`src/rtl/muldiv_pkg.sv`:
```
// muldiv_pkg
// Shared definitions for the multiply/divide unit: operation encodings,
// the control FSM state type and small opcode-decoding helpers.
package muldiv_pkg;

    typedef enum logic [1:0] {
        OP_MULT  = 2'b00,
        OP_MULTU = 2'b01,
        OP_DIV   = 2'b10,
        OP_DIVU  = 2'b11
    } op_e;

    typedef enum logic [1:0] {
        ST_IDLE = 2'b00,
        ST_RUN  = 2'b01,
        ST_FIX  = 2'b10
    } state_e;

    function automatic logic is_div_op(op_e op);
        return (op == OP_DIV) || (op == OP_DIVU);
    endfunction

    function automatic logic is_signed_op(op_e op);
        return (op == OP_MULT) || (op == OP_DIV);
    endfunction

endpackage

```
`src/rtl/muldiv_if.sv`:
```
// muldiv_if
// Request/result bundle of the multiply/divide unit.
//   start, op, a, b      : operation request (master -> slave)
//   hi_wr, lo_wr, wdata  : direct Hi/Lo writes (master -> slave)
//   busy, done, divby0   : status (slave -> master)
//   hi, lo               : registered Hi/Lo contents (slave -> master)
interface muldiv_if #(
    parameter int WIDTH = 32
);
    import muldiv_pkg::*;

    logic             start;
    op_e              op;
    logic [WIDTH-1:0] a;
    logic [WIDTH-1:0] b;
    logic             hi_wr;
    logic             lo_wr;
    logic [WIDTH-1:0] wdata;
    logic             busy;
    logic             done;
    logic             divby0;
    logic [WIDTH-1:0] hi;
    logic [WIDTH-1:0] lo;

    modport master (
        output start, op, a, b, hi_wr, lo_wr, wdata,
        input  busy, done, divby0, hi, lo
    );

    modport slave (
        input  start, op, a, b, hi_wr, lo_wr, wdata,
        output busy, done, divby0, hi, lo
    );

endinterface

```
`src/rtl/muldiv_signfix.sv`:
```
// muldiv_signfix
// Combinational sign handling around the unsigned iterative core.
//   a_i, b_i, sgn_i        : raw operands and "treat as signed" flag
//   a_mag_o, b_mag_o       : operand magnitudes
//   neg_q_o, neg_r_o       : result signs (product/quotient, remainder)
//   is_div_i               : stored operation class for the correction
//   fix_neg_q_i, fix_neg_r_i : stored result signs
//   raw_i                  : unsigned result {remainder,quotient} or product
//   hi_o, lo_o             : sign-corrected Hi/Lo values
module muldiv_signfix #(
    parameter int WIDTH = 32
) (
    input  logic [WIDTH-1:0]   a_i,
    input  logic [WIDTH-1:0]   b_i,
    input  logic               sgn_i,
    output logic [WIDTH-1:0]   a_mag_o,
    output logic [WIDTH-1:0]   b_mag_o,
    output logic               neg_q_o,
    output logic               neg_r_o,
    input  logic               is_div_i,
    input  logic               fix_neg_q_i,
    input  logic               fix_neg_r_i,
    input  logic [2*WIDTH-1:0] raw_i,
    output logic [WIDTH-1:0]   hi_o,
    output logic [WIDTH-1:0]   lo_o
);
    logic             a_neg;
    logic             b_neg;
    logic [2*WIDTH-1:0] prod_fix;
    logic [WIDTH-1:0] quo_fix;
    logic [WIDTH-1:0] rem_fix;

    assign a_neg   = sgn_i & a_i[WIDTH-1];
    assign b_neg   = sgn_i & b_i[WIDTH-1];
    // Negating MIN wraps back to MIN, which read as unsigned is exactly |MIN|.
    assign a_mag_o = a_neg ? -a_i : a_i;
    assign b_mag_o = b_neg ? -b_i : b_i;
    assign neg_q_o = a_neg ^ b_neg;
    // Truncating division: remainder follows the dividend's sign.
    assign neg_r_o = a_neg;

    assign prod_fix = fix_neg_q_i ? -raw_i : raw_i;
    assign quo_fix  = fix_neg_q_i ? -raw_i[WIDTH-1:0] : raw_i[WIDTH-1:0];
    assign rem_fix  = fix_neg_r_i ? -raw_i[2*WIDTH-1:WIDTH] : raw_i[2*WIDTH-1:WIDTH];

    assign hi_o = is_div_i ? rem_fix : prod_fix[2*WIDTH-1:WIDTH];
    assign lo_o = is_div_i ? quo_fix : prod_fix[WIDTH-1:0];

endmodule

```
`src/rtl/muldiv_unit.sv`:
```
// muldiv_unit
// Iterative MIPS-style multiply/divide unit with Hi/Lo registers.
// One shift-add (multiply) or restoring-subtract (divide) step per clock,
// WIDTH steps per operation, followed by one sign-correction cycle.
//   Clk   : clock, rising edge
//   Reset : asynchronous active-high reset
//   bus   : muldiv_if slave (request, direct Hi/Lo writes, status, Hi/Lo)
module muldiv_unit
    import muldiv_pkg::*;
#(
    parameter int WIDTH     = 32,
    parameter int SIGNED_EN = 1
) (
    input  logic     Clk,
    input  logic     Reset,
    muldiv_if.slave  bus
);
    localparam int             CW   = $clog2(WIDTH) + 1;
    localparam logic [CW-1:0]  LAST = CW'(WIDTH - 1);

    state_e             state_q, state_d;
    logic [CW-1:0]      cnt_q;
    logic [2*WIDTH-1:0] acc_q;
    logic [WIDTH-1:0]   opnd_q;   // multiplicand or divisor magnitude
    logic               div_q;
    logic               neg_q_q;
    logic               neg_r_q;
    logic [WIDTH-1:0]   hi_q;
    logic [WIDTH-1:0]   lo_q;
    logic               done_q;
    logic               divby0_q;
    logic               dz_pend_q;

    logic               accept;
    logic               in_sgn;
    logic               in_div;
    logic               dz;
    logic [WIDTH-1:0]   a_mag;
    logic [WIDTH-1:0]   b_mag;
    logic               in_neg_q;
    logic               in_neg_r;
    logic [WIDTH-1:0]   fix_hi;
    logic [WIDTH-1:0]   fix_lo;

    logic [WIDTH:0]     add_a;
    logic [WIDTH:0]     add_b;
    logic               add_cin;
    logic [WIDTH+1:0]   add_sum;
    logic [2*WIDTH-1:0] acc_step;

    assign accept = (state_q == ST_IDLE) && bus.start;
    assign in_sgn = (SIGNED_EN != 0) && is_signed_op(bus.op);
    assign in_div = is_div_op(bus.op);
    assign dz     = accept && in_div && (bus.b == '0);

    muldiv_signfix #(.WIDTH(WIDTH)) u_signfix (
        .a_i         (bus.a),
        .b_i         (bus.b),
        .sgn_i       (in_sgn),
        .a_mag_o     (a_mag),
        .b_mag_o     (b_mag),
        .neg_q_o     (in_neg_q),
        .neg_r_o     (in_neg_r),
        .is_div_i    (div_q),
        .fix_neg_q_i (neg_q_q),
        .fix_neg_r_i (neg_r_q),
        .raw_i       (acc_q),
        .hi_o        (fix_hi),
        .lo_o        (fix_lo)
    );

    // Shared WIDTH+1-bit adder/subtractor. For divide it computes
    // (shifted remainder - divisor); the extra top bit is the no-borrow flag.
    always_comb begin
        if (div_q) begin
            add_a   = acc_q[2*WIDTH-1:WIDTH-1];
            add_b   = ~{1'b0, opnd_q};
            add_cin = 1'b1;
        end else begin
            add_a   = {1'b0, acc_q[2*WIDTH-1:WIDTH]};
            add_b   = {1'b0, opnd_q};
            add_cin = 1'b0;
        end
    end

    assign add_sum = {1'b0, add_a} + {1'b0, add_b} + {{(WIDTH+1){1'b0}}, add_cin};

    // acc holds {partial product, multiplier} or {remainder, dividend/quotient}.
    always_comb begin
        if (div_q) begin
            if (add_sum[WIDTH+1])
                acc_step = {add_sum[WIDTH-1:0], acc_q[WIDTH-2:0], 1'b1};
            else
                acc_step = {acc_q[2*WIDTH-2:0], 1'b0};
        end else begin
            if (acc_q[0])
                acc_step = {add_sum[WIDTH:0], acc_q[WIDTH-1:1]};
            else
                acc_step = {1'b0, acc_q[2*WIDTH-1:1]};
        end
    end

    // FSM: state register
    always_ff @(posedge Clk or posedge Reset) begin
        if (Reset)
            state_q <= ST_IDLE;
        else
            state_q <= state_d;
    end

    // FSM: next-state logic; a zero divisor never leaves IDLE
    always_comb begin
        state_d = state_q;
        case (state_q)
            ST_IDLE: if (accept && !dz)   state_d = ST_RUN;
            ST_RUN:  if (cnt_q == LAST)   state_d = ST_FIX;
            ST_FIX:                       state_d = ST_IDLE;
            default:                      state_d = ST_IDLE;
        endcase
    end

    // FSM: outputs
    always_comb begin
        bus.busy = (state_q != ST_IDLE);
    end

    // Datapath and Hi/Lo registers
    always_ff @(posedge Clk or posedge Reset) begin
        if (Reset) begin
            cnt_q     <= '0;
            acc_q     <= '0;
            opnd_q    <= '0;
            div_q     <= 1'b0;
            neg_q_q   <= 1'b0;
            neg_r_q   <= 1'b0;
            hi_q      <= '0;
            lo_q      <= '0;
            done_q    <= 1'b0;
            divby0_q  <= 1'b0;
            dz_pend_q <= 1'b0;
        end else begin
            done_q    <= dz_pend_q;
            divby0_q  <= dz_pend_q;
            dz_pend_q <= dz;

            case (state_q)
                ST_IDLE: begin
                    if (accept && !dz) begin
                        acc_q   <= {{WIDTH{1'b0}}, (in_div ? a_mag : b_mag)};
                        opnd_q  <= in_div ? b_mag : a_mag;
                        div_q   <= in_div;
                        neg_q_q <= in_neg_q;
                        neg_r_q <= in_neg_r;
                        cnt_q   <= '0;
                    end
                    if (bus.hi_wr) hi_q <= bus.wdata;
                    if (bus.lo_wr) lo_q <= bus.wdata;
                end
                ST_RUN: begin
                    acc_q <= acc_step;
                    cnt_q <= cnt_q + CW'(1);
                end
                ST_FIX: begin
                    hi_q   <= fix_hi;
                    lo_q   <= fix_lo;
                    done_q <= 1'b1;
                    cnt_q  <= '0;
                end
                default: ;
            endcase
        end
    end

    assign bus.done   = done_q;
    assign bus.divby0 = divby0_q;
    assign bus.hi     = hi_q;
    assign bus.lo     = lo_q;

endmodule

```
`src/flat_wrapper.sv`:
```
// flat-port wrapper written by rule: the top's interface ports become plain ports
module muldiv_unit_flat import muldiv_pkg::*;
#(
    parameter int WIDTH     = 32,
    parameter int SIGNED_EN = 1
)
  (Clk, Reset, bus_start, bus_op, bus_a, bus_b, bus_hi_wr, bus_lo_wr, bus_wdata, bus_busy, bus_done, bus_divby0, bus_hi, bus_lo);
  muldiv_if #(.WIDTH(WIDTH)) bus_i ();
  input  logic Clk;
  input  logic Reset;
  input wire logic [$bits(bus_i.start)-1:0] bus_start;
  input wire logic [$bits(bus_i.op)-1:0] bus_op;
  input wire logic [$bits(bus_i.a)-1:0] bus_a;
  input wire logic [$bits(bus_i.b)-1:0] bus_b;
  input wire logic [$bits(bus_i.hi_wr)-1:0] bus_hi_wr;
  input wire logic [$bits(bus_i.lo_wr)-1:0] bus_lo_wr;
  input wire logic [$bits(bus_i.wdata)-1:0] bus_wdata;
  output wire logic [$bits(bus_i.busy)-1:0] bus_busy;
  output wire logic [$bits(bus_i.done)-1:0] bus_done;
  output wire logic [$bits(bus_i.divby0)-1:0] bus_divby0;
  output wire logic [$bits(bus_i.hi)-1:0] bus_hi;
  output wire logic [$bits(bus_i.lo)-1:0] bus_lo;
  assign bus_i.start = bus_start;
  assign bus_i.op = bus_op;
  assign bus_i.a = bus_a;
  assign bus_i.b = bus_b;
  assign bus_i.hi_wr = bus_hi_wr;
  assign bus_i.lo_wr = bus_lo_wr;
  assign bus_i.wdata = bus_wdata;
  assign bus_busy = bus_i.busy;
  assign bus_done = bus_i.done;
  assign bus_divby0 = bus_i.divby0;
  assign bus_hi = bus_i.hi;
  assign bus_lo = bus_i.lo;
  muldiv_unit #(.WIDTH(WIDTH), .SIGNED_EN(SIGNED_EN)) u_core (.Clk(Clk), .Reset(Reset), .bus(bus_i));
endmodule
```
`config.mk`:
```
export PLATFORM = asap7
export DESIGN_NAME = muldiv_unit_flat
export DESIGN_NICKNAME = d
export VERILOG_FILES = /design/src/rtl/muldiv_pkg.sv /design/src/rtl/muldiv_if.sv /design/src/rtl/muldiv_signfix.sv /design/src/rtl/muldiv_unit.sv /design/src/flat_wrapper.sv
export SDC_FILE = /design/constraint.sdc
export NUM_CORES = 1
export LEC_CHECK = 0
export BUFFER_PORTS_ARGS = -buffer_cell BUFx4_ASAP7_75t_R
export CAP_MARGIN = 15
export CORE_ASPECT_RATIO = 0.7
export CORE_UTILIZATION = 40
export CORNER = BC
export CTS_BUF_LIST = BUFx4_ASAP7_75t_R BUFx8_ASAP7_75t_R
export DETAILED_ROUTE_END_ITERATION = 8
export PLACE_DENSITY_LB_ADDON = 0.15
export SLEW_MARGIN = 20
export SYNTH_ARGS = -nofsm -noshare
export SYNTH_HDL_FRONTEND = slang
export SYNTH_SLANG_ARGS = --single-unit
```
`constraint.sdc`:
```
# times in ps, capacitances in fF
create_clock -name Clk -period 1019 [get_ports Clk]
set_input_delay 254.75 -clock Clk [delete_from_list [all_inputs] [get_ports Clk]]
set_output_delay 254.75 -clock Clk [all_outputs]
set_load 2 [all_outputs]
```
Word-level counts from Yosys, hierarchy flattened. Index checks and enable logic that the tools add are counted.

Flip-flop bits (word level): 174. Output and inout port bits: 67. Logic and storage cells: 80.

$add $sub $neg: 8. Eq/ne operators: 9. Mux-type cells: 27. Bitwise logic cells: 4. Reduce and logical (&&, ||, !) cells: 20.

Operators with widths (number): 2-to-1 mux 32 bit (10); 2-to-1 mux 64 bit (5); negation 32 bit (4); case mux 32 bit (2 select lines) (2); case mux 64 bit (2 select lines) (1); 2-to-1 mux 33 bit (2); negation 64 bit (1); adder 33 x 33 -> 34 bit (1); adder 34 x 1 -> 34 bit (1); NOT 32 -> 33 bit (1); zero test 32 bit (1); case mux 6 bit (3 select lines) (1); AND reduction 2 bit (6); adder 6 x 1 -> 6 bit, second input constant (1); equality test 2 bit, second input constant (3); equality test 6 x 5 -> 1 bit, second input constant (1); 2-to-1 mux 6 bit (1); inequality test 2 bit, second input constant (3); nonzero test 2 bit (3); logical AND 1 bit (4); zero test 2 bit (2); 2-to-1 mux 2 bit (2); case mux 2 bit (2 select lines) (1); nonzero test 3 bit (1); other kinds (7) (10).

Longest topological paths before layout. Gate-level depths: netlist of run 1.

Depth after elaboration: 8. Depth in mapped cells: 23.

Modules after synthesis. A second synthesis of run 1 with hierarchy kept.

Cell total of the unflattened synthesis: 2423. Area total of the unflattened synthesis: 285.433 sq um.

Modules (own cells, without submodules): muldiv_unit (times used 1, cells each 1923, area each 229.941 sq um, sequential area each 65.960 sq um); muldiv_signfix (times used 1, cells each 500, area each 55.491 sq um, sequential area each 0.000 sq um).

Least setup slack after synthesis of run 1. Ideal clock, no wire load.

Path type: flip-flop to flip-flop. From: register u_core.div_q. To: register u_core.acc_q[60]. Setup time: 5.7 ps. Data arrival time: 524.2 ps. Required time: 1013.3 ps. Setup slack: 489.1 ps. Stages on the path, launching flop included: 24. Buffers on the path: 10. Clock period less this slack: 529.9 ps. Cells stage by stage: DFFASRHQNx1 BUFx6f BUFx12f BUFx12f BUFx3 BUFx3 BUFx2 BUFx2 BUFx2 BUFx2 BUFx2 AO21x1 NAND2x1 FAx1 INVx1 AND4x1 AOI221x1 OAI22x1 AO211x2 AND4x1 AO221x2 NOR3x1 OR3x1 AO32x1.

Cells in the longest elaborated chain, start to end: 6. Elaborated cells on any way between the ends: 9. Those cells by class: add/sub: 2; mux: 7.

Ends and longest elaborated chain: from (decl) (RTL line muldiv_unit.sv:25) `logic div_q;`; from (signal assigned) (RTL line muldiv_unit.sv:151) `div_q <= in_div;`; 2-to-1 mux 33 bit (RTL line muldiv_unit.sv:75) `if (div_q) begin`; adder 33 x 33 -> 34 bit (RTL line muldiv_unit.sv:86) `assign add_sum = {1'b0, add_a} + {1'b0, add_b} + {{(WIDTH+1){1'b0}}, add_cin};`; adder 34 x 1 -> 34 bit (RTL line muldiv_unit.sv:86); 2-to-1 mux 64 bit (on tied branches) (RTL line muldiv_unit.sv:96, muldiv_unit.sv:91); 2-to-1 mux 64 bit (*) (RTL line muldiv_unit.sv:90) `if (div_q) begin`; case mux 64 bit (2 select lines) (*) (RTL line muldiv_unit.sv:146) `case (state_q)`; to (signal assigned) (RTL line muldiv_unit.sv:149) `acc_q <= {{WIDTH{1'b0}}, (in_div ? a_mag : b_mag)};`; to (signal assigned) (RTL line muldiv_unit.sv:160) `acc_q <= acc_step;`; to (decl) (RTL line muldiv_unit.sv:23) `logic [2*WIDTH-1:0] acc_q;`.

Mark *: on every way between the ends. The rest lies on a longest branch, timed or not. A chain may end at the register's enable or synchronous reset.

Worst setup path in the final report of run 1.
From: register u_core.div_q. To: register u_core.acc_q[0].

Cells in the longest elaborated chain, start to end: 6. Elaborated cells on any way between the ends: 8. Those cells by class: add/sub: 2; mux: 6.

Ends and longest elaborated chain: 2-to-1 mux 33 bit (RTL line muldiv_unit.sv:75); adder 33 x 33 -> 34 bit (RTL line muldiv_unit.sv:86); adder 34 x 1 -> 34 bit (RTL line muldiv_unit.sv:86); 2-to-1 mux 64 bit (RTL line muldiv_unit.sv:91) `if (add_sum[WIDTH+1])`; 2-to-1 mux 64 bit (*) (RTL line muldiv_unit.sv:90); case mux 64 bit (2 select lines) (*) (RTL line muldiv_unit.sv:146).

Marks and branches as above.

==> run_results.csv, run 1 <==
group,metric,value,unit
hold_path,min_from,"u_core.dz_pend_q",
finish,stdcell_count,2739,
power_and_ir_drop,cellLeakagePower,183.8,nW
detailed_routing,ant_nets,0,
finish,diodes,0,
cts,clock_path_buffers,2,
global_route,grt_usage,11.76,%
sta,worst_pin_slew,308.9,ps
sta,fin_crit_sh,62.85,%
yosys,ys_warn_count,1,
finish,area_growth_syn_to_layout,7.148,%
critical_path,crit_type,"register to register",
sta,rsz0062_at_grt,"no",
sta,worst_hold_slack,34.61,ps
floorplan,rows,82,
global_route,grt_pass1_wl,12070,um
yosys,syn_area_per_cell,0.1217,sq um
cts,cts_resized,0,
cts,cts_hold_buf,0,
critical_path,setup.worst_path.end_class,"register",
critical_path,worst-path-max-fanout,105,
cts,h-tree-depth,4,
critical_path,reg2reg_depth,13,
job,maxCapViolations,0,
cts,clk_pin_slew,16,ps
hold_path,hold_path.class,"register to register",
detailed_routing,m3_length,3592,um
detailed_routing,wl_m2,3648,um
floorplan,die_area,827.0,sq um
sta,setup_viol,0,
sta,relSlewSlack,3.465,%
sta,final.setup_skew,5.208,ps
finish,drive_above_1_share,39.60,%
yosys,synth_seq_cells,174,
yosys,synth_top_area_share,23.08,%
placement,dp.cells,2707,
yosys,ys_seq_area_share,23.08,%
global_route,grt_overflow,0,
detailed_routing,wl_per_cell,3.018,um
yosys,yosysTopAreaCell,"DFFASRHQNx1",
cts,cts_inserted_buffers,17,
yosys,synth_area,285.7,sq um
yosys,synth_cell_type_count,50,
detailed_routing,drtIter0Drc,743,
detailed_routing,drc,0,
yosys,synthArstFlopShare,100.0,%
hold_path,min_path_cells,1,
cts,cts_tree,"built",
detailed_routing,viasPerCell,8.508,
critical_path,startpoint_type,"register",
critical_path,critPathLaunch,"u_core.div_q",
yosys,netlist_instances,2348,
placement,gp_congestion,0.5947,
sta,period_minus_slack,640.4,ps
yosys,synth_ff_type,"DFFASRHQNx1",
power_and_ir_drop,vdd_drop_max,2821,uV
finish,nNetsFinal,2624,
global_route,grt_max_degree,106,
critical_path,rrSetupSlack,379,ps
critical_path,timing.rr.start,"u_core.div_q",
floorplan,io_pins,170,
yosys,synth_area_leaders,"DFFASRHQNx1, XNOR2x2, AO21x1",
floorplan,die_x,33.95,um
placement,port_buffers,169,
floorplan,start_util,40.44,%
floorplan,coreArea,706.6,sq um
detailed_routing,vias,23300,
power_and_ir_drop,fin_total_pwr,3.102,mW
power_and_ir_drop,p_per_area,10130,mW/mm^2
hold_path,whs_endpoint,"u_core.bus.divby0",
sta,finalMaxSlewViolations,0,
sta,fmax,1561,MHz
critical_path,reg2reg_to,"u_core.acc_q[0]",
global_route,grt_pass1_vias,19930,
sta,tns,0,ps
cts,cts_setup_buffers,0,
floorplan,die-height,24.36,um
detailed_routing,dr.pass1.iters,5,
placement,place_hpwl,6219,um
outcome,status,"complete, no violations",
sta,hold_viol,0,
cts,root_buffer,"BUFx8",
cts,clk_latency,54,ps
finish,seqCellArea,65.96,sq um
critical_path,cp.required,1055,ps
finish,fillers,3694,
cts,cts.sinks,174,
detailed_routing,wl_m4,917,um
critical_path,worstPathArrival,677,ps
finish,multi_input_area,196.1,sq um
detailed_routing,drt-total-wl,8266,um
## cell usage in the layout (no fill, tap or decap), types with 5 or more instances in the layout
cell type / Yosys / routed
AND2x2: 190 / 190
AND3x1: 64 / 64
AND4x1: 48 / 48
AND5x1: 8 / 8
AO211x2: 5 / 5
AO21x1: 263 / 263
AO221x1: 20 / 20
AO222x2: 5 / 5
AO32x1: 23 / 23
AOI211x1: 15 / 15
AOI21x1: 79 / 79
BUFx3: 13 / 13
BUFx4: 0 / 171
BUFx8: 0 / 19
DFFASRHQNx1: 174 / 174
INVx1: 159 / 158
NAND2x1: 208 / 208
NOR2x1: 85 / 85
NOR3x1: 7 / 7
OA211x2: 185 / 185
OA21x2: 90 / 90
OA22x2: 6 / 6
OA31x2: 19 / 19
OAI21x1: 71 / 71
OAI22x1: 9 / 9
OR2x2: 61 / 61
OR3x1: 98 / 98
OR4x1: 10 / 10
TIEHIx1: 1 / 174
XNOR2x2: 158 / 158
XOR2x2: 54 / 54
## sequential cells by signal, summed over array words and instances, names as in the netlist
register           cells
u_core.acc_q          64
u_core.bus.divby0      1
u_core.bus.done        1
u_core.bus.hi         32
u_core.bus.lo         32
u_core.cnt_q           6
u_core.div_q           1
u_core.dz_pend_q       1
u_core.neg_q_q         1
u_core.neg_r_q         1
u_core.opnd_q         32
u_core.state_q         2
## routing by layer
layer,GRT usage (%),up-vias,share of wire [%]
M1,-,8347,-
M2,31.53,13290,44
M3,20.84,1550,43
M4,3.829,114,11
M5,1.493,2,1.3
M6,0,2,0
M7,0,-,0
## cell families (layout without fill, tap and decap cells)
kind of cell	after synthesis	count (layout)	synth area share, %
and+or+nand+nor	790	790	24.99
other	1	174	0.01531
xor gates and xnor gates	213	213	11.96
buffers and inverters	364	376	8.256
AOI/OAI and AO/OA	804	804	31.58
adders and majority gates	2	2	0.1174
DFF	174	174	23.08
## critical path, stage by stage, from the launching register on
cell and delay (ps):
DFFASRHQNx1 55, BUFx6f 28, BUFx3 73, AND2x2 45, OAI21x1 10, AND4x1 37, AO31x2 26, AO21x1 19
AOI211x1 14, AO32x1 80, BUFx3 52, OA211x2 42, OR3x1 24, OAI21x1 7
## metrics by stage
| step | cell area (sq um) | setup WS (ps) | utilization, % |
|---|---|---|---|
| 5_1_grt | 306.2 | 398.2 | 43.33 |
| 6_report | 306.2 | 378.6 | 43.33 |
| 3_3_place_gp | 301.5 | 400.9 | 42.66 |
| 3_5_place_dp | 301.5 | 398.1 | 42.66 |
| 4_1_cts | 306.2 | 440.1 | 43.33 |
| 2_1_floorplan | 293.3 | 436.6 | - |
## report_power, final
group | internal [mW] | switching [mW]
logic | 1.23 | 0.976
registers | 0.406 | 0.283
clock network | 0.0956 | 0.108
total | 1.74 | 1.37
## synth_stat cells, types with 23 or more instances
| cell | instances |
|---|---|
| XOR2x2 | 54 |
| AO21x1 | 263 |
| AO32x1 | 23 |
| OR2x2 | 61 |
| BUFx2 | 178 |
| DFFASRHQNx1 | 174 |
| INVx1 | 159 |
| AND3x1 | 64 |
| NAND2x1 | 208 |
| OR3x1 | 98 |
| AND4x1 | 48 |
| OA211x2 | 185 |
| OAI21x1 | 71 |
| OA21x2 | 90 |
| AOI21x1 | 79 |
| XNOR2x2 | 158 |
| NOR2x1 | 85 |
| AND2x2 | 190 |
## how the worst max path moves through the flow
| stage | to | slack [ps] | depth (start not counted) |
|---|---|---|---|
| 6_report | u_core.acc_q[0] | 379 | 13 |
| 5_1_grt | u_core.acc_q[0] | 398 | 13 |
| 4_1_cts | u_core.acc_q[0] | 440 | 13 |
| 3_5_place_dp | u_core.acc_q[63] | 398 | 10 |
| 3_3_place_gp | u_core.acc_q[54] | 401 | 10 |
| 2_1_floorplan | u_core.acc_q[0] | 437 | 1 |
## area by class of cell
class | instances | area share, %
Tap cell | 206 | 1.962
Timing Repair Buffer | 184 | 6.100
Tie cell | 174 | 2.486
Sequential cell | 174 | 21.54
Clock inverter | 11 | 0.3857
Multi-Input combinational cell | 1809 | 64.07
Inverter | 160 | 2.305
Clock buffer | 21 | 1.152
(Power assumes the default switching activity.)
==> run 2: changes to the inputs <==
==> constraint.sdc (replaced) <==
# times in ps, capacitances in fF
create_clock -name Clk -period 550 [get_ports Clk]
set_input_delay 137.5 -clock Clk [delete_from_list [all_inputs] [get_ports Clk]]
set_output_delay 137.5 -clock Clk [all_outputs]
set_load 2 [all_outputs]
==> run 2 against run 1 <==
Net effect:
- routed wire length increased by 1.0%
- fmax increased by 44%
- die area unchanged
- sequential share of layout area decreased by 0.22 points
- critical path depth decreased by 1
- register-to-register slack got worse by 270 ps
- clock-buffer cell count decreased by 1
- hold slack improved by 1.2 ps
- sequential cell count unchanged
- sequential power increased by 78%
- utilization increased by 0.45 points
- combinational power increased by 87%
==> run_results.csv, run 2 (synthesis gave the netlist of run 1 again) <==
group,metric,value,unit
critical_path,startpoint_type,"register",
detailed_routing,viasPerCell,8.518,
sta,fin_crit_sh,80.60,%
cts,clock_path_buffers,2,
floorplan,coreArea,706.6,sq um
critical_path,reg2reg_depth,12,
global_route,busiest_layer,"M2",
cts,cts_hold_buf,0,
cts,h-tree-depth,4,
detailed_routing,wl_per_cell,3.026,um
hold_path,hold_path.class,"register to register",
finish,final_util,43.78,%
critical_path,timing.rr.start,"u_core.div_q",
sta,worst_hold_slack,35.79,ps
sta,rsz0062_at_grt,"no",
global_route,grt_usage,11.88,%
power_and_ir_drop,vdd_drop_max,5711,uV
critical_path,crit_type,"register to register",
critical_path,setup.worst_path.end_class,"register",
finish,fillers,3656,
floorplan,start_util,40.44,%
critical_path,reg2reg_to,"u_core.acc_q[41]",
detailed_routing,drt-total-wl,8351,um
floorplan,die_area,827.0,sq um
global_route,grt_max_degree,79,
finish,largest-register,"u_core.acc_q",
hold_path,whs_endpoint,"u_core.bus.divby0",
cts,cts.sinks,174,
finish,largest_reg_flops,64,
finish,drive_above_1_share,40.09,%
placement,port_buffers,169,
finish,layout_common_cells,"AO21x1, NAND2x1, AND2x2",
finish,area_growth_syn_to_layout,8.271,%
cts,clk_latency,55,ps
hold_path,min_path_cells,1,
cts,cts_tree,"built",
detailed_routing,dr.pass1.iters,4,
global_route,grt_use_m3,20.43,%
detailed_routing,vias,23510,
global_route,grt_pass1_vias,19960,
finish,seqCellArea,65.96,sq um
critical_path,cpMaxStageDelayCell,"DFFASRHQNx1",
critical_path,critPathTopFamily,"compound AO/OA/AOI/OAI gates",
job,maxCapViolations,0,
critical_path,max_stage_delay,65,ps
critical_path,path_cells,"BUFx6f -> AND2x2 -> OAI21x1 -> AND4x1 -> AO31x2 -> AO21x1 -> AOI211x1 -> AO32x1 -> BUFx3 -> OR2x2 -> OA211x2 -> OAI22x1",
detailed_routing,ant_nets,0,
floorplan,rows,82,
sta,worst_pin_slew,210.4,ps
placement,gp_congestion,0.6016,
sta,period_minus_slack,443.3,ps
global_route,grt_overflow,0,
sta,hold_viol,0,
critical_path,cp.required,587,ps
cts,clk_pin_slew,15,ps
finish,diodes,0,
critical_path,worst-path-max-fanout,52,
sta,setup_viol,0,
detailed_routing,drc,0,
power_and_ir_drop,cellLeakagePower,186.1,nW
floorplan,io_pins,170,
finish,nNetsFinal,2645,
critical_path,rrSetupSlack,107,ps
outcome,status,"complete, no violations",
global_route,grt_pass1_wl,12170,um
sta,final.setup_skew,6.367,ps
global_route,use_m2,32.62,%
floorplan,die-height,24.36,um
sta,fmax,2256,MHz
hold_path,min_from,"u_core.dz_pend_q",
cts,cts_resized,0,
cts,root_buffer,"BUFx8",
cts,cts_setup_buffers,0,
critical_path,worstPathArrival,481,ps
power_and_ir_drop,p_per_area,18610,mW/mm^2
critical_path,crit_buf_inv,2,
sta,relSlewSlack,34.25,%
floorplan,die_x,33.95,um
global_route,grt.m4_usage,3.778,%
cts,cts_inserted_buffers,17,
placement,place_hpwl,6413,um
detailed_routing,drtIter0Drc,545,
finish,mostFrequentLayoutCell,"AO21x1",
sta,finalMaxSlewViolations,0,
finish,multi_input_area,196.1,sq um
sta,tns,0,ps
run 2: cell count changes in the layout (fill, tap and decap cells not counted), moves of 2 or more:
cell          change
BUFx3            +15
CKINVDCx5p33      +3
INVx4             -2
BUFx4             -2
BUFx6f            +6
run 2: worst max-delay path by stage:
| stage | from | end | slack, ps | cells after the start |
|---|---|---|---|---|
| floorplan | u_core.div_q | u_core.acc_q[60] | 20 | 23 |
| global placement | bus_b[3] | u_core.acc_q[16] | 82 | 11 |
| detailed placement | bus_b[3] | u_core.acc_q[15] | 79 | 11 |
| CTS | u_core.div_q | u_core.acc_q[59] | 119 | 14 |
| global route | u_core.div_q | u_core.acc_q[59] | 103 | 14 |
| finish | u_core.div_q | u_core.acc_q[41] | 107 | 12 |
run 2: final cells by class:
class / count / area share [%]
inverter: 160 / 2.281
tie: 174 / 2.460
tap: 206 / 1.942
sequential: 174 / 21.32
timing repair buffer: 205 / 6.744
clock inverter: 12 / 0.7211
clock buffer: 20 / 1.131
multi-input combinational: 1809 / 63.40
run 2: per-layer routing:
layer / wire length (um) / share of wire, %
M7: 0 / 0
M6: 0 / 0
M5: 125 / 1.5
M4: 958 / 11
M3: 3523 / 42
M2: 3744 / 45
run 2: worst register-to-register path: stages, from the launching register on:
cell and delay (ps):
DFFASRHQNx1 65, BUFx6f 29, AND2x2 74, OAI21x1 10
AND4x1 36, AO31x2 28, AO21x1 19, AOI211x1 16
AO32x1 49, BUFx3 38, OR2x2 28, OA211x2 26
OAI22x1 11
run 2: per-stage QoR:
step	worst slack (ps)	cells	area, sq um	total power, mW
2_1_floorplan	20.09	2521	293.3	4.797
3_3_place_gp	82.08	2728	303.6	5.310
3_5_place_dp	79.42	2728	303.6	5.332
4_1_cts	119.4	2760	309.4	5.719
5_1_grt	102.8	2760	309.4	5.935
6_report	106.7	2760	309.4	5.757
run 2: power by group:
part	internal [mW]	switching [mW]
Clock	0.181	0.207
Sequential	0.753	0.482
Combinational	2.26	1.87
Total	3.20	2.56
==> run 3: changes to the inputs <==
==> constraint.sdc (replaced) <==
# times in ps, capacitances in fF
create_clock -name Clk -period 386 [get_ports Clk]
set_input_delay 96.5 -clock Clk [delete_from_list [all_inputs] [get_ports Clk]]
set_output_delay 96.5 -clock Clk [all_outputs]
set_load 2 [all_outputs]
==> run 3 against run 2 <==
Net effect:
- design area rose by 2.8%
- non-clock buffer count rose by 81
- sequential power rose by 28%
- utilization rose by 1.2 points
- critical endpoint is now u_core.acc_q[48]
- routed wire length rose by 5.1%
==> run_results.csv, run 3 (synthesis gave the netlist of run 1 again) <==
group,metric,value,unit
cts,cts.sinks,174,
floorplan,io_pins,170,
floorplan,rows,82,
sta,fin_crit_sh,97.86,%
critical_path,crit_type,"register to register",
power_and_ir_drop,p_per_area,26530,mW/mm^2
finish,fillers,3722,
cts,h-tree-depth,4,
sta,hold_viol,0,
detailed_routing,wl_per_cell,3.089,um
cts,cts_hold_buf,0,
floorplan,coreArea,706.6,sq um
critical_path,crit_end,"u_core.acc_q[48]",
detailed_routing,ant_nets,0,
critical_path,worstPathArrival,416,ps
global_route,grt_usage,12.50,%
detailed_routing,m3_length,3734,um
floorplan,start_util,40.44,%
outcome,status,"complete, no violations",
detailed_routing,wl_m4,1135,um
sta,finalMaxSlewViolations,0,
sta,period_minus_slack,377.7,ps
finish,largest-register,"u_core.acc_q",
cts,cts_inserted_buffers,17,
cts,clk_latency,55,ps
sta,setup_viol,0,
detailed_routing,drc,0,
finish,drive_above_1_share,41.94,%
global_route,grt_pass1_vias,20510,
detailed_routing,drtIter0Drc,610,
placement,dpl_cell_area,311.6,sq um
cts,clk_pin_slew,14,ps
power_and_ir_drop,cellLeakagePower,194.1,nW
detailed_routing,wl_m2,3778,um
job,maxCapViolations,0,
sta,final.setup_skew,5.710,ps
sta,relSlewSlack,46.32,%
power_and_ir_drop,vdd_drop_max,8100,uV
critical_path,critPathTopFamily,"simple AND/OR/NAND/NOR gates",
critical_path,cp.required,425,ps
critical_path,max_stage_delay,52,ps
placement,gp_congestion,0.6371,
floorplan,die-height,24.36,um
finish,diodes,0,
finish,area_growth_syn_to_layout,11.25,%
detailed_routing,vias,24140,
hold_path,hold_path.class,"register to register",
placement,port_buffers,169,
critical_path,critPathLaunch,"u_core.div_q",
power_and_ir_drop,fin_total_pwr,8.435,mW
critical_path,crit_buf_inv,4,
critical_path,startpoint_type,"register",
critical_path,rrSetupSlack,8,ps
critical_path,cp.depth,13,
global_route,grt_overflow,0,
critical_path,timing.rr.start,"u_core.div_q",
detailed_routing,viasPerCell,8.496,
finish,layout_common_cells,"AO21x1, NAND2x1, AND2x2",
critical_path,reg2reg_to,"u_core.acc_q[48]",
sta,worst_pin_slew,171.8,ps
detailed_routing,dr.pass1.iters,4,
global_route,grt_pass1_wl,12650,um
critical_path,setup.worst_path.end_class,"register",
cts,cts_tree,"built",
global_route,grt_max_degree,65,
finish,design_area,317.9,sq um
finish,nNetsFinal,2726,
sta,rsz0062_at_grt,"no",
floorplan,die_area,827.0,sq um
critical_path,worst-path-max-fanout,29,
detailed_routing,drt-total-wl,8775,um
critical_path,reg2reg_depth,13,
cts,clock_path_buffers,2,
finish,largest_reg_flops,64,
cts,root_buffer,"BUFx8",
critical_path,path_cells,"BUFx3 -> INVx3 -> BUFx6f -> NAND2x1 -> AND4x1 -> AND4x1 -> AND2x2 -> NAND3x1 -> AO32x1 -> BUFx6f -> OR2x2 -> OA211x2 -> OAI22x1",
placement,place_hpwl,6926,um
sta,fmax,2647,MHz
finish,mostFrequentLayoutCell,"AO21x1",
critical_path,cpMaxStageDelayCell,"DFFASRHQNx1",
floorplan,die_x,33.95,um
hold_path,min_path_cells,1,
## run 3: changes by cell type in the layout (fill, tap and decap cells not counted), sizes merged
cell / previous run / this run
CKINVDC: 5 / 7
BUF: 225 / 305
INV: 167 / 166
## run 3: report_power, final
part / leakage [nW] / switching (mW) / internal, mW
clock network: 3.98 / 0.307 / 0.247
registers: 20.4 / 0.503 / 1.07
logic: 170 / 2.95 / 3.35
## run 3: how the worst min path moves through the flow
stage	start	endpoint	slack, ps
after floorplan	u_core.dz_pend_q	u_core.bus.divby0	33
after global placement	u_core.dz_pend_q	u_core.bus.divby0	37
after detailed placement	u_core.dz_pend_q	u_core.bus.divby0	39
after CTS	u_core.dz_pend_q	u_core.bus.divby0	37
after global routing	u_core.dz_pend_q	u_core.bus.divby0	38
final	u_core.dz_pend_q	u_core.bus.divby0	37
## run 3: metrics by stage
stage          hold WS (ps)   TNS, ps  cells  setup slack, ps  util [%]
2_1_floorplan         32.61     -1212   2521           -71.07         -
4_1_cts               36.73         0   2840            11.23     44.97
5_1_grt               37.70         0   2841            2.253     44.99
3_3_place_gp          37.37  -0.09140   2808         -0.09140     44.10
3_5_place_dp          38.60    -2.075   2808           -2.075     44.10
6_report              37.47         0   2841            8.261     44.99
## run 3: final cells by class
| cell class | instances | area, sq um | share of cell area (%) |
|---|---|---|---|
| clock buffer | 19 | 3.251 | 1.023 |
| clock inverter | 13 | 2.916 | 0.9173 |
| inverter | 160 | 7.057 | 2.220 |
| multi-input combinational | 1809 | 196.1 | 61.70 |
| sequential | 174 | 65.96 | 20.75 |
| tap | 206 | 6.007 | 1.890 |
| tie | 174 | 7.611 | 2.394 |
| timing repair buffer | 286 | 28.94 | 9.104 |
## run 3: worst reg2reg max path: cells and delay by family (launching register included)
| kind | cells | stage delay [ps] |
|---|---|---|
| AOI/OAI and AO/OA | 3 | 67 |
| DFF | 1 | 52 |
| buffers and inverters | 4 | 65 |
| and+or+nand+nor | 6 | 181 |
## run 3: per-layer routing
metal	global-route usage, %	share of wire (%)	vias up
M1	-	-	8551
M2	33.55	43	13610
M3	21.79	43	1835
M4	4.222	13	140
M5	1.873	1.4	2
M6	0	0	0
M7	0	0	-
## run 3: timing repair
action / 4_1_cts / 5_1_grt
setup endpoints to repair: 0 / 24
resized for setup: 0 / 2
setup buffers: 0 / 1
